--- src/rtl/interrupt_sequencer_pkg.sv ---
// Shared CPU definitions used by the interrupt entry sequencer: state encoding,
// default widths and the interrupt vector.
package cpu_pkg;

  localparam int          DATA_W       = 16;
  localparam int          CCR_W        = 4;
  localparam logic [31:0] INT_VEC_ADDR = 32'h1;

  typedef enum logic [2:0] {
    IDLE     = 3'd0,
    DRAIN    = 3'd1,
    PUSH_HI  = 3'd2,
    PUSH_LO  = 3'd3,
    PUSH_CCR = 3'd4,
    VECTOR   = 3'd5,
    HANDLER  = 3'd6
  } int_state_t;

  function automatic logic is_push_state(input logic [2:0] s);
    return (s == PUSH_HI) || (s == PUSH_LO) || (s == PUSH_CCR);
  endfunction

endpackage

--- src/rtl/interrupt_sequencer_if.sv ---
// Pipeline-facing signal bundle of the interrupt sequencer. The master modport is
// the sequencer itself; the slave modport is the core (IF stage, hazard unit, MEM).
interface interrupt_sequencer_if #(
  parameter int PC_W   = 32,
  parameter int DATA_W = 16
);

  logic                      interupt;
  logic                      pipe_hold;
  logic                      branch_busy;
  logic [PC_W-1:0]           if_pc;
  logic [cpu_pkg::CCR_W-1:0] ccr;
  logic                      mem_grant;
  logic                      rti_retire;

  logic                      fetch_stall;
  logic                      flush_if_id;
  logic                      mem_req;
  logic                      mem_we;
  logic [DATA_W-1:0]         mem_wdata;
  logic                      sp_dec;
  logic                      pc_load;
  logic [PC_W-1:0]           pc_load_val;
  logic                      int_active;
  logic                      int_pending;

  // Memory handshake: mem_req (with mem_we and mem_wdata stable) stays high until
  // mem_grant; the word is written in the cycle both are high, and only then does
  // the requester move on.
  modport master (
    input  interupt, pipe_hold, branch_busy, if_pc, ccr, mem_grant, rti_retire,
    output fetch_stall, flush_if_id, mem_req, mem_we, mem_wdata, sp_dec,
           pc_load, pc_load_val, int_active, int_pending
  );

  modport slave (
    output interupt, pipe_hold, branch_busy, if_pc, ccr, mem_grant, rti_retire,
    input  fetch_stall, flush_if_id, mem_req, mem_we, mem_wdata, sp_dec,
           pc_load, pc_load_val, int_active, int_pending
  );

endinterface

--- src/rtl/interrupt_sequencer_edge_latch.sv ---
// Rising-edge detector with a single-depth pending flag; a set wins over a
// same-cycle clear so an edge arriving at acceptance is never lost.
module int_edge_latch (
  input  logic clk,
  input  logic reset,
  input  logic level,
  input  logic clear,
  output logic pending
);

  logic level_q;
  logic rise;

  assign rise = level & ~level_q;

  always_ff @(posedge clk or posedge reset) begin
    if (reset) begin
      level_q <= 1'b0;
      pending <= 1'b0;
    end else begin
      level_q <= level;
      pending <= rise | (pending & ~clear);
    end
  end

endmodule

--- src/rtl/interrupt_sequencer.sv ---
// Hardware interrupt entry: waits for a safe point, squashes IF, drains the pipe,
// pushes {PC hi, PC lo, CCR} through the data port, then redirects fetch.
module interrupt_sequencer #(
  parameter int          PC_W         = 32,
  parameter int          DATA_W       = cpu_pkg::DATA_W,
  parameter int          DRAIN_CYCLES = 3,
  parameter logic [31:0] INT_VEC_ADDR = cpu_pkg::INT_VEC_ADDR
) (
  input  logic                  clk,
  input  logic                  reset,
  interrupt_sequencer_if.master bus,
  output logic [2:0]            state_dbg
);

  import cpu_pkg::*;

  localparam logic [2:0] S_IDLE     = IDLE;
  localparam logic [2:0] S_DRAIN    = DRAIN;
  localparam logic [2:0] S_PUSH_HI  = PUSH_HI;
  localparam logic [2:0] S_PUSH_LO  = PUSH_LO;
  localparam logic [2:0] S_PUSH_CCR = PUSH_CCR;
  localparam logic [2:0] S_VECTOR   = VECTOR;
  localparam logic [2:0] S_HANDLER  = HANDLER;

  localparam int              CNT_W      = $clog2(DRAIN_CYCLES + 1);
  localparam logic [CNT_W-1:0] DRAIN_LAST = CNT_W'(DRAIN_CYCLES - 1);

  logic [2:0]        state;
  logic [2:0]        next_state;
  logic [CNT_W-1:0]  drain_cnt;
  logic [PC_W-1:0]   resume_pc;
  logic              pending;
  logic              accept;
  logic              in_push;
  logic [DATA_W-1:0] hi_word;
  logic [DATA_W-1:0] lo_word;
  logic [DATA_W-1:0] ccr_word;

  int_edge_latch u_edge_latch (
    .clk     (clk),
    .reset   (reset),
    .level   (bus.interupt),
    .clear   (accept),
    .pending (pending)
  );

  always_comb begin
    next_state = state;
    accept     = 1'b0;
    case (state)
      S_IDLE: begin
        if (pending && !bus.pipe_hold && !bus.branch_busy) begin
          accept     = 1'b1;
          next_state = S_DRAIN;
        end
      end
      S_DRAIN:    if (drain_cnt == DRAIN_LAST) next_state = S_PUSH_HI;
      S_PUSH_HI:  if (bus.mem_grant) next_state = S_PUSH_LO;
      S_PUSH_LO:  if (bus.mem_grant) next_state = S_PUSH_CCR;
      S_PUSH_CCR: if (bus.mem_grant) next_state = S_VECTOR;
      S_VECTOR:   next_state = S_HANDLER;
      S_HANDLER:  if (bus.rti_retire) next_state = S_IDLE;
      default:    next_state = S_IDLE;
    endcase
  end

  always_ff @(posedge clk or posedge reset) begin
    if (reset) begin
      state     <= S_IDLE;
      drain_cnt <= '0;
      resume_pc <= '0;
    end else begin
      state <= next_state;
      if (accept) begin
        drain_cnt <= '0;
        resume_pc <= bus.if_pc;
      end else if (state == S_DRAIN) begin
        drain_cnt <= drain_cnt + 1'b1;
      end
    end
  end

  // Stack words are zero-extended into the data-memory width.
  always_comb begin
    hi_word                  = '0;
    hi_word[PC_W-17:0]       = resume_pc[PC_W-1:16];
    lo_word                  = '0;
    lo_word[15:0]            = resume_pc[15:0];
    ccr_word                 = '0;
    ccr_word[CCR_W-1:0]      = bus.ccr;
  end

  assign in_push = is_push_state(state);

  always_comb begin
    bus.mem_wdata = '0;
    case (state)
      S_PUSH_HI:  bus.mem_wdata = hi_word;
      S_PUSH_LO:  bus.mem_wdata = lo_word;
      S_PUSH_CCR: bus.mem_wdata = ccr_word;
      default:    bus.mem_wdata = '0;
    endcase
  end

  assign bus.fetch_stall = (state == S_DRAIN) || in_push;
  assign bus.flush_if_id = accept;
  assign bus.mem_req     = in_push;
  assign bus.mem_we      = in_push;
  assign bus.sp_dec      = in_push && bus.mem_grant;
  assign bus.pc_load     = (state == S_VECTOR);
  // Constant vector keeps the redirect target glitch-free in every state.
  assign bus.pc_load_val = INT_VEC_ADDR[PC_W-1:0];
  assign bus.int_active  = (state != S_IDLE);
  assign bus.int_pending = pending;
  assign state_dbg       = state;

endmodule

--- src/flat_wrapper.sv ---
// flat-port wrapper written by rule: the top's interface ports become plain ports
module interrupt_sequencer_flat import cpu_pkg::*;
#(
  parameter int          PC_W         = 32,
  parameter int          DATA_W       = cpu_pkg::DATA_W,
  parameter int          DRAIN_CYCLES = 3,
  parameter logic [31:0] INT_VEC_ADDR = cpu_pkg::INT_VEC_ADDR
)
  (clk, reset, state_dbg, bus_interupt, bus_pipe_hold, bus_branch_busy, bus_if_pc, bus_ccr, bus_mem_grant, bus_rti_retire, bus_fetch_stall, bus_flush_if_id, bus_mem_req, bus_mem_we, bus_mem_wdata, bus_sp_dec, bus_pc_load, bus_pc_load_val, bus_int_active, bus_int_pending);
  interrupt_sequencer_if #(.PC_W(PC_W), .DATA_W(DATA_W)) bus_i ();
  input  logic clk;
  input  logic reset;
  output logic [2:0] state_dbg;
  input wire logic [$bits(bus_i.interupt)-1:0] bus_interupt;
  input wire logic [$bits(bus_i.pipe_hold)-1:0] bus_pipe_hold;
  input wire logic [$bits(bus_i.branch_busy)-1:0] bus_branch_busy;
  input wire logic [$bits(bus_i.if_pc)-1:0] bus_if_pc;
  input wire logic [$bits(bus_i.ccr)-1:0] bus_ccr;
  input wire logic [$bits(bus_i.mem_grant)-1:0] bus_mem_grant;
  input wire logic [$bits(bus_i.rti_retire)-1:0] bus_rti_retire;
  output wire logic [$bits(bus_i.fetch_stall)-1:0] bus_fetch_stall;
  output wire logic [$bits(bus_i.flush_if_id)-1:0] bus_flush_if_id;
  output wire logic [$bits(bus_i.mem_req)-1:0] bus_mem_req;
  output wire logic [$bits(bus_i.mem_we)-1:0] bus_mem_we;
  output wire logic [$bits(bus_i.mem_wdata)-1:0] bus_mem_wdata;
  output wire logic [$bits(bus_i.sp_dec)-1:0] bus_sp_dec;
  output wire logic [$bits(bus_i.pc_load)-1:0] bus_pc_load;
  output wire logic [$bits(bus_i.pc_load_val)-1:0] bus_pc_load_val;
  output wire logic [$bits(bus_i.int_active)-1:0] bus_int_active;
  output wire logic [$bits(bus_i.int_pending)-1:0] bus_int_pending;
  assign bus_i.interupt = bus_interupt;
  assign bus_i.pipe_hold = bus_pipe_hold;
  assign bus_i.branch_busy = bus_branch_busy;
  assign bus_i.if_pc = bus_if_pc;
  assign bus_i.ccr = bus_ccr;
  assign bus_i.mem_grant = bus_mem_grant;
  assign bus_i.rti_retire = bus_rti_retire;
  assign bus_fetch_stall = bus_i.fetch_stall;
  assign bus_flush_if_id = bus_i.flush_if_id;
  assign bus_mem_req = bus_i.mem_req;
  assign bus_mem_we = bus_i.mem_we;
  assign bus_mem_wdata = bus_i.mem_wdata;
  assign bus_sp_dec = bus_i.sp_dec;
  assign bus_pc_load = bus_i.pc_load;
  assign bus_pc_load_val = bus_i.pc_load_val;
  assign bus_int_active = bus_i.int_active;
  assign bus_int_pending = bus_i.int_pending;
  interrupt_sequencer #(.PC_W(PC_W), .DATA_W(DATA_W), .DRAIN_CYCLES(DRAIN_CYCLES), .INT_VEC_ADDR(INT_VEC_ADDR)) u_core (.clk(clk), .reset(reset), .bus(bus_i), .state_dbg(state_dbg));
endmodule
--- config.mk ---
export PLATFORM = ihp-sg13g2
export DESIGN_NAME = interrupt_sequencer_flat
export DESIGN_NICKNAME = d
export VERILOG_FILES = /design/src/rtl/interrupt_sequencer_pkg.sv /design/src/rtl/interrupt_sequencer_if.sv /design/src/rtl/interrupt_sequencer_edge_latch.sv /design/src/rtl/interrupt_sequencer.sv /design/src/flat_wrapper.sv
export SDC_FILE = /design/constraint.sdc
export NUM_CORES = 1
export LEC_CHECK = 0
export ABC_AREA = 1
export BUFFER_PORTS_ARGS = -buffer_cell sg13g2_buf_2
export CAP_MARGIN = 10
export CORE_UTILIZATION = 52
export DETAILED_ROUTE_END_ITERATION = 10
export PLACE_DENSITY_LB_ADDON = 0.05
export SETUP_SLACK_MARGIN = 0.2
export SLEW_MARGIN = 0
export SYNTH_ARGS = -nofsm -noshare
export SYNTH_HDL_FRONTEND = slang
export SYNTH_HIERARCHICAL = 1
export SYNTH_SLANG_ARGS = --single-unit
--- constraint.sdc ---
create_clock -name clk -period 2.3 [get_ports clk]
set_input_delay 0.345 -clock clk [delete_from_list [all_inputs] [get_ports clk]]
set_output_delay 0.345 -clock clk [all_outputs]
set_load 0.005 [all_outputs]
==> out/results.ini, run 1 <==
[place]
dp_hpwl_mm = 5.85
numPortBuffers = 69
postPlaceCellArea_um2 = 4310
gp_congestion = 0.513
place_ws_ns = 0.889

[global_routing]
antenna_found_initial = 0
globalRouteTotalUtil_pct = 6.57
grt_first_pass_wirelength_mm = 10.5
gr-total-overflow = 0
grt_pass1_vias = 1711
grt_max_degree = 9

[synth]
synth_seq_cells = 39
syn_avg_cell_area_um2 = 15.7
ys_seq_area_share_pct = 50.7
ys_types = 21
yosys_warnings = 5
postSynthCellCount = 240
netlist_area_um2 = 3770

[critical_path]
endpoint_kind = output pin
cp_slowest_cell = dfrbpq_1
worst-endpoint-arrival_ns = 1.31
cp.required_ns = 1.96
start_kind = flip-flop
slowest_delay_ns = 0.24
cp_max_fo = 8
critical_path_class = reg2out
crit_path_cell_trace = inv_1 > nand2_1 > inv_1 > nand2_1 > buf_1 > o21ai_1 > buf_2

[sta]
rsz0062_at_grt = no
fmax_mhz = 605
relSlewSlack_pct = 91.2
worst_slack_ns = 0.646
fin_skew_ns = 0.00316
fin_crit_ns = 1.65
fin_crit_sh_pct = 71.9
setup_viol = 0
finalHoldViolCount = 0
report.final.slew_viol_count = 0
whs_ns = 0.222
finalSetupTns_ns = 0
drv_fanout = 0
tightest_slew_ns = 0.221

[die]
pin_count = 102
die_x_um = 120
tap_cells = 0
row_count = 22
dieArea_um2 = 14400
die_h_um = 120
core_area_um2 = 7030
start_util_pct = 53.6

[clocking]
clk_latency_ns = 0.22
cts_hold_buf = 0
ctsResizeCount = 0
cts_buffer_depth = 2
htree_levels = 3
cts_made_buffers = 9
postCtsSetupBuffers = 0
numClockSinks = 39
cts_root_buffer = buf_4
tritoncts = done
clk_pin_slew_worst_paths_ns = 0.04

[power_and_ir_drop]
peakVddDrop_v = 0.0108
p_leak_nw = 185
p_per_area_nw_per_um2 = 557

[routing]
vias_per_cell = 5.02
vias = 1631
ant_nets = 0
drcViolationCount = 0
drt_first_pass_iters = 4
initialDrtViolationCount = 55
wl_per_cell_um = 21.4
wirelength_mm = 6.95

[cells_and_area]
fill_cells = 376
diodes = 0
synthToLayoutAreaGrowth_pct = 18.1
stdcell_area_um2 = 4450
finalNetCount = 369
drive_above_1_share_pct = 26.8
fin_util_pct = 63.3

[job]
cap_violations = 0

[outcome]
status = finished clean

[hold_path]
min_path_type = in2reg

-- cell usage after synthesis --
library cell | n | area (µm²)
nand2_2 | 5 | 54.4
mux2_1 | 20 | 363
tielo | 1 | 7.26
buf_8 | 2 | 47.2
buf_16 | 2 | 90.7
tiehi | 1 | 7.26
nor2b_1 | 1 | 9.07
o21ai_1 | 14 | 127
nor2_1 | 19 | 138
nor3_1 | 5 | 45.4
dfrbpq_1 | 39 | 1910
a21oi_1 | 15 | 136
buf_1 | 34 | 247
buf_2 | 1 | 9.07
nand2_1 | 40 | 290
inv_2 | 3 | 21.8
and2_1 | 1 | 9.07
nand3_1 | 8 | 72.6
buf_4 | 2 | 29.0
nor2_2 | 1 | 10.9
inv_1 | 26 | 142
-- through the flow --
step	total power [W]	std cells
4_1_cts	0.00250	325
6_report	0.00248	325
3_5_place_dp	0.00221	315
3_3_place_gp	0.00220	315
2_1_floorplan	0.00195	270
5_1_grt	0.00263	325
-- cell type report --
cell class	instances	area (µm²)	share of cell area, %
sequential	39	1910	43.0
multi-input combinational	129	1260	28.2
timing repair buffer	86	749	16.9
tie	32	232	5.22
inverter	29	163	3.67
clock buffer	9	131	2.94
clock inverter	1	5.44	0.122
-- logic make-up after synthesis --
| family | share of synthesized area [%] |
|---|---|
| simple gates | 16.7 |
| other cells | 0.385 |
| mux | 9.63 |
| buf+inv | 15.6 |
| compound gates | 6.98 |
| flops | 50.7 |
-- per-layer routing --
metal | global-route usage [%] | wire, µm | vias to the layer above
Metal5 | 0 | 0 | -
Metal3 | 10.6 | 3200 | 36
Metal4 | 0 | 146 | 0
Metal2 | 16.4 | 3610 | 703
Metal1 | - | - | 892
-- final timing paths --
check | start | slack (ns) | depth (start not counted) | to
max in group asynchronous | reset | 1.35 | 4 | u_core/resume_pc[10]
min in group asynchronous | reset | 0.35 | 2 | u_core/u_edge_latch/pending
setup / recovery | u_core/state_dbg[2] | 0.65 | 7 | bus_mem_wdata[15]
setup reg to reg | u_core/state_dbg[1] | 0.99 | 8 | u_core/resume_pc[14]
hold reg to reg | u_core/resume_pc[20] | 0.30 | 2 | u_core/resume_pc[20]
hold / removal | bus_interupt | 0.22 | 1 | u_core/u_edge_latch/level_q
-- report_power, final --
| group | switching [W] | total (W) | internal [W] |
|---|---|---|---|
| clock | 0.000143 | 0.000287 | 0.000144 |
| sequential | 0.0000867 | 0.00143 | 0.00134 |
| combinational | 0.000390 | 0.000761 | 0.000371 |
-- critical path, delay by kind of cell (launching register included) --
| family | cells | cell delay [ns] |
|---|---|---|
| AOI/OAI and AO/OA | 1 | 0.15 |
| buffers and inverters | 4 | 0.45 |
| DFF | 1 | 0.24 |
| and+or+nand+nor | 2 | 0.24 |
-- state kept, by name (all words and copies together) (netlist names) --
register                     cells
u_core/drain_cnt                 2
u_core/state_dbg                 3
u_core/resume_pc                32
u_core/u_edge_latch/level_q      1
u_core/u_edge_latch/pending      1
-- cell usage in the layout, fill, tap and decap left out, types with 3 or more instances in the layout --
| master | n |
|---|---|
| a21oi_1 | 15 |
| buf_1 | 17 |
| buf_2 | 69 |
| buf_4 | 9 |
| dfrbpq_1 | 39 |
| inv_1 | 27 |
| inv_2 | 3 |
| mux2_1 | 20 |
| nand2_1 | 40 |
| nand2_2 | 5 |
| nand3_1 | 8 |
| nor2_1 | 19 |
| nor3_1 | 5 |
| o21ai_1 | 14 |
| tielo | 31 |
Power figures use the tool's default switching activity.
==> run 2, diff against run 1 <==
--- a/config.mk
+++ b/config.mk
@@ -5,10 +5,10 @@
 export SDC_FILE = /design/constraint.sdc
 export NUM_CORES = 1
 export LEC_CHECK = 0
-export ABC_AREA = 1
+export ABC_AREA = 0
 export BUFFER_PORTS_ARGS = -buffer_cell sg13g2_buf_2
 export CAP_MARGIN = 10
-export CORE_UTILIZATION = 52
+export CORE_UTILIZATION = 44
 export DETAILED_ROUTE_END_ITERATION = 10
 export PLACE_DENSITY_LB_ADDON = 0.05
 export SETUP_SLACK_MARGIN = 0.2
==> constraint.sdc (replaced) <==
create_clock -name clk -period 1.4 [get_ports clk]
set_input_delay 0.21 -clock clk [delete_from_list [all_inputs] [get_ports clk]]
set_output_delay 0.21 -clock clk [all_outputs]
set_load 0.005 [all_outputs]
==> run 2 against run 1 <==
Against the previous run: via count is 4.6% lower; critical path type unchanged; clock-buffer cell count stayed put; flip-flop and latch count stayed put; sequential share of layout area is 3.0 points lower; non-clock buffer count is 24 higher; worst hold slack worse by 0.14 ns; final area is 7.9% higher; clock power is 66% higher.
==> out/results.ini, run 2 <==
[sta]
setup_viol = 0
relSlewSlack_pct = 91.4
fin_skew_ns = 0.00316
fin_crit_sh_pct = 85.2
worst_slack_ns = 0.208
tightest_slew_ns = 0.216
fmax_mhz = 839
rsz0062_at_grt = yes
drv_fanout = 0
finalHoldViolCount = 0
fin_crit_ns = 1.19
report.final.slew_viol_count = 0
whs_ns = 0.0835
finalSetupTns_ns = 0

[synth]
synth_flop_cell = dfrbpq_1
ys_seq_area_share_pct = 50.3
synth_top_area_share_pct = 50.3
yosys-top-cells-area = dfrbpq_1 (50%), mux2_1 (15%), buf_1 (7.6%)
synth_mux_area_share_pct = 15.3
synth_comb_area_leader = multiplexers
synth_xor_area_share_pct = 0.382
synth-compound-area-share_pct = 8.26
yosys_warnings = 5
synth_seq_cells = 39
postSynthCellCount = 214
synth_simple_gate_area_share_pct = 11.9
yosys.area.top_type = dfrbpq_1
syn_avg_cell_area_um2 = 17.8
yosys-top-cells-count = buf_1 (40), dfrbpq_1 (39), mux2_1 (32)
yosysMostFrequentCell = buf_1
netlist_area_um2 = 3800
ys_types = 24

[die]
tap_cells = 0
core_area_um2 = 8400
pin_count = 102
die_h_um = 128
die_x_um = 128
dieArea_um2 = 16400
start_util_pct = 45.2
row_count = 24

[clocking]
clk_pin_slew_worst_paths_ns = 0.04
numClockSinks = 39
tritoncts = done
cts_buffer_depth = 2
htree_levels = 3
clk_latency_ns = 0.22
cts_root_buffer = buf_4
cts_made_buffers = 9
cts_hold_buf = 0

[cells_and_area]
finalNetCount = 362
largest_reg_flops = 32
final_cell_mix = buf_2 (78), dfrbpq_1 (36), mux2_1 (32), tielo (31), buf_1 (24)
diodes = 0
stdcell_count = 318
synthToLayoutAreaGrowth_pct = 26.3
drive_above_1_share_pct = 36.5
fill_cells = 468
top_register = u_core/resume_pc
layout_commonest_cell = buf_2

[routing]
wl_per_cell_um = 23.3
drcViolationCount = 0
drt_first_pass_iters = 4
ant_nets = 0
vias_per_cell = 4.89
initialDrtViolationCount = 68
vias = 1556
wirelength_mm = 7.41

[critical_path]
endpoint_kind = output pin
start_kind = flip-flop
cp_max_fo = 6
critical_path_class = reg2out
worst-endpoint-arrival_ns = 0.98
cp.required_ns = 1.19

[global_routing]
grt_pass1_vias = 1687
grt_max_degree = 9
antenna_found_initial = 0
grt_first_pass_wirelength_mm = 10.7
globalRouteTotalUtil_pct = 6.17
gr-total-overflow = 0

[power_and_ir_drop]
design_power_total_w = 0.00445
peakVddDrop_v = 0.00515
p_per_area_nw_per_um2 = 928
p_leak_nw = 254

[outcome]
status = finished clean

[place]
numPortBuffers = 69
dp_hpwl_mm = 5.99
place_ws_ns = 0.241
dp_cells = 294
gp_congestion = 0.504

[hold_path]
min_path_type = in2reg

[job]
cap_violations = 0

run 2: cell types whose count changed in the layout (fill, tap and decap cells not counted), moves of 6 or more:
| cell | previous run | this run |
|---|---|---|
| nand2_1 | 40 | 16 |
| buf_2 | 69 | 78 |
| buf_1 | 17 | 24 |
| nand3_1 | 8 | 2 |
| mux2_1 | 20 | 32 |
| a21oi_2 | 0 | 8 |
| nand2b_1 | 0 | 13 |
| inv_1 | 27 | 6 |
| nor2_1 | 19 | 3 |
run 2: layer usage:
metal	routed length (µm)	track usage [%]	vias up
Metal1	-	-	881
Metal2	3680	14.7	657
Metal3	3550	10.5	18
Metal4	175	0	0
Metal5	0	0	-
run 2: worst max-delay path, stage by stage (launching register included):
cell	delay, ns
dfrbpq_2	0.21
nor2b_2	0.12
nor2b_2	0.15
buf_8	0.10
nand2_2	0.04
o21ai_1	0.04
buf_2	0.10
run 2: area by class of cell:
class	instances	area, µm²	area share [%]
sequential	39	1920	39.9
multi-input combinational	121	1430	29.9
timing repair buffer	110	1050	21.8
tie	32	232	4.84
clock buffer	9	131	2.72
inverter	6	34.5	0.718
clock inverter	1	5.44	0.113
run 2: per-stage QoR:
step / util, % / area (µm²)
6_report: 57.1 / 4800
5_1_grt: 57.1 / 4800
4_1_cts: 54.5 / 4580
3_5_place_dp: 52.0 / 4370
3_3_place_gp: 52.0 / 4370
2_1_floorplan: - / 4020
run 2: kinds of logic after synthesis:
family	after synthesis
AND/OR/NAND/NOR	54
buffers and inverters	52
flip-flops	39
AO/OA/AOI/OAI	34
multiplexers	32
other	2
XOR/XNOR	1
run 2: worst paths after layout:
kind                                                   from                     endpoint  slack (ns)  cells past startpoint
worst max-delay path                    u_core/state_dbg[2]             bus_mem_wdata[1]        0.21                      6
worst min-delay path                           bus_interupt  u_core/u_edge_latch/level_q        0.08                      1
worst max register to register          u_core/state_dbg[1]          u_core/resume_pc[2]        0.29                      7
worst min register to register  u_core/u_edge_latch/level_q  u_core/u_edge_latch/pending        0.26                      1
max in group asynchronous                             reset         u_core/resume_pc[18]        0.74                      4
min in group asynchronous                             reset  u_core/u_edge_latch/level_q        0.21                      2
run 2: where the power goes:
part           switching (W)  internal, W
combinational       0.000634     0.000909
clock               0.000239     0.000237
sequential          0.000191      0.00224
total                0.00106      0.00339
run 2: timing repair:
item                                    in CTS  in global routing
pin swaps                                    2                  7
setup buffers                                7                  7
resized for setup                           13                 28
endpoints found under the setup margin      18                 45
==> run 3, diff against run 2 <==
--- a/config.mk
+++ b/config.mk
@@ -5,7 +5,7 @@
 export SDC_FILE = /design/constraint.sdc
 export NUM_CORES = 1
 export LEC_CHECK = 0
-export ABC_AREA = 0
+export ABC_AREA = 1
 export BUFFER_PORTS_ARGS = -buffer_cell sg13g2_buf_2
 export CAP_MARGIN = 10
 export CORE_UTILIZATION = 44
==> run 3 against run 2 <==
Against the previous run: non-clock buffer count down 5; combinational power down 5%; first-iteration DRC count fell by 1.5%; fmax is 1.9% higher; global-route usage is 0.16 points higher; register-to-register slack got worse by 0.04 ns; via count increased by 4.4%; final cell count is 8.2% higher; routed wire length grew 0.99%; critical path type unchanged; critical endpoint is now bus_mem_wdata[7]; largest cell class unchanged; highest routed layer unchanged.
==> out/results.ini, run 3 (synthesis gave the netlist of run 1 again) <==
[outcome]
status = finished clean

[power_and_ir_drop]
peakVddDrop_v = 0.00848
p_per_area_nw_per_um2 = 904
p_leak_nw = 247
design_power_total_w = 0.00431

[cells_and_area]
final_cell_mix = buf_2 (72), dfrbpq_1 (36), tielo (31), nand2_1 (28), buf_1 (25)
diodes = 0
stdcell_count = 344
finalNetCount = 388
synthToLayoutAreaGrowth_pct = 26.5
top_register = u_core/resume_pc
layout_commonest_cell = buf_2
fin_util_pct = 57.0
largest_reg_flops = 32
drive_above_1_share_pct = 34.3

[sta]
fmax_mhz = 855
fin_skew_ns = 0.00328
setup_viol = 0
drv_fanout = 0
finalHoldViolCount = 0
rsz0062_at_grt = yes
relSlewSlack_pct = 91.3
finalSetupTns_ns = 0
tightest_slew_ns = 0.218
report.final.slew_viol_count = 0
fin_crit_ns = 1.17
fin_crit_sh_pct = 83.6

[critical_path]
slowest_delay_ns = 0.21
endpoint_kind = output pin
r2r_setup_slack_ns = 0.25
ff2ff_path_depth = 9
cp_slowest_cell = dfrbpq_2
worstSetupStartpoint = u_core/state_dbg[2]
start_kind = flip-flop
r2r-start = u_core/state_dbg[1]
critical_path_class = reg2out
r2r-end = u_core/resume_pc[10]
cp_max_fo = 5
crit_end = bus_mem_wdata[7]
worst-endpoint-arrival_ns = 0.96
cp.required_ns = 1.19
crit_path_cell_trace = inv_4 > nand2_2 > inv_2 > nand2_2 > inv_4 > buf_8 > nand2_1 > o21ai_1 > buf_2

[die]
die_h_um = 128
row_count = 24
die_x_um = 128
start_util_pct = 45.1
tap_cells = 0
dieArea_um2 = 16300
pin_count = 102
core_area_um2 = 8360

[routing]
wirelength_mm = 7.48
wl_per_cell_um = 21.7
drcViolationCount = 0
wl_metal3_mm = 3.56
ant_nets = 0
vias = 1625
initialDrtViolationCount = 67
route.metal4.wl_um = 57
metal2_length_mm = 3.86
vias_per_cell = 4.72
drt_first_pass_iters = 4

[clocking]
cts_buffer_depth = 2
clk_latency_ns = 0.22
cts_hold_buf = 0
tritoncts = done
cts_made_buffers = 9
numClockSinks = 39
htree_levels = 3
cts_root_buffer = buf_4
clk_pin_slew_worst_paths_ns = 0.04

[hold_path]
whs_path_depth = 1
min_path_type = in2reg

[global_routing]
grt_max_degree = 9
grt_pass1_vias = 1769
globalRouteTotalUtil_pct = 6.33
antenna_found_initial = 0
grt_first_pass_wirelength_mm = 11.2
gr-total-overflow = 0

[job]
cap_violations = 0

[place]
dp_hpwl_mm = 6.07
numPortBuffers = 69
gp_congestion = 0.508
dp_cells = 321

-- run 3: cell count changes in the layout (fill, tap and decap cells not counted), moves of 4 or more --
cell      before  now
nor2b_1        6    1
a21oi_2        8    0
nand2_1       16   28
nand2_2        3   17
inv_2          1    5
inv_1          6   22
nand3_1        2    8
nor2_1         3   19
a21oi_1       10   15
mux2_1        32   20
buf_2         78   72
nand2b_1      13    0
-- run 3: critical path: cells and delay by family (launching register included) --
family	cells	cell delay (ns)
buf+inv	5	0.31
compound gates	1	0.05
simple gates	3	0.16
flops	1	0.21
-- run 3: worst min path at each step --
stage | start | end | slack (ns)
6_report | bus_interupt | u_core/u_edge_latch/level_q | 0.09
5_1_grt | bus_interupt | u_core/u_edge_latch/level_q | 0.07
4_1_cts | bus_interupt | u_core/u_edge_latch/level_q | 0.08
3_5_place_dp | u_core/resume_pc[21] | u_core/resume_pc[21] | 0.28
3_3_place_gp | u_core/resume_pc[25] | u_core/resume_pc[25] | 0.28
2_1_floorplan | bus_interupt | u_core/u_edge_latch/level_q | 0.24
-- run 3: power breakdown --
part           total [W]  switching (W)  internal, W
Combinational    0.00146       0.000698     0.000760
Sequential       0.00238       0.000171      0.00221
Clock           0.000472       0.000234     0.000237
Total            0.00431        0.00110      0.00321
-- run 3: area by class of cell --
type                       instances  area, µm²
clock buffer                       9        131
multi-input combinational        129       1300
timing repair buffer             105       1000
inverter                          29        183
clock inverter                     1       5.44
tie                               32        232
sequential                        39       1920
fill                             498       3590
-- run 3: per-stage QoR --
step,setup WS [ns],hold WS [ns],cell area [µm²]
2_1_floorplan,0.339,0.242,3980
3_3_place_gp,0.276,0.283,4370
3_5_place_dp,0.237,0.285,4370
4_1_cts,0.194,0.0784,4600
5_1_grt,0.148,0.0667,4770
6_report,0.230,0.0890,4770
-- run 3: what timing repair did --
| item | in CTS | in global routing |
|---|---|---|
| endpoints found under the setup margin | 17 | 19 |
| cloned | 0 | 0 |
| pin swaps | 0 | 3 |
| gates resized for setup | 20 | 15 |
| setup buffers | 2 | 11 |
-- run 3: routing by layer --
layer	global-route usage (%)	vias up	share of wire [%]
Metal4	0	0	0.76
Metal3	10.5	10	48
Metal2	15.3	684	52
Metal1	-	931	-
Metal5	0	-	0
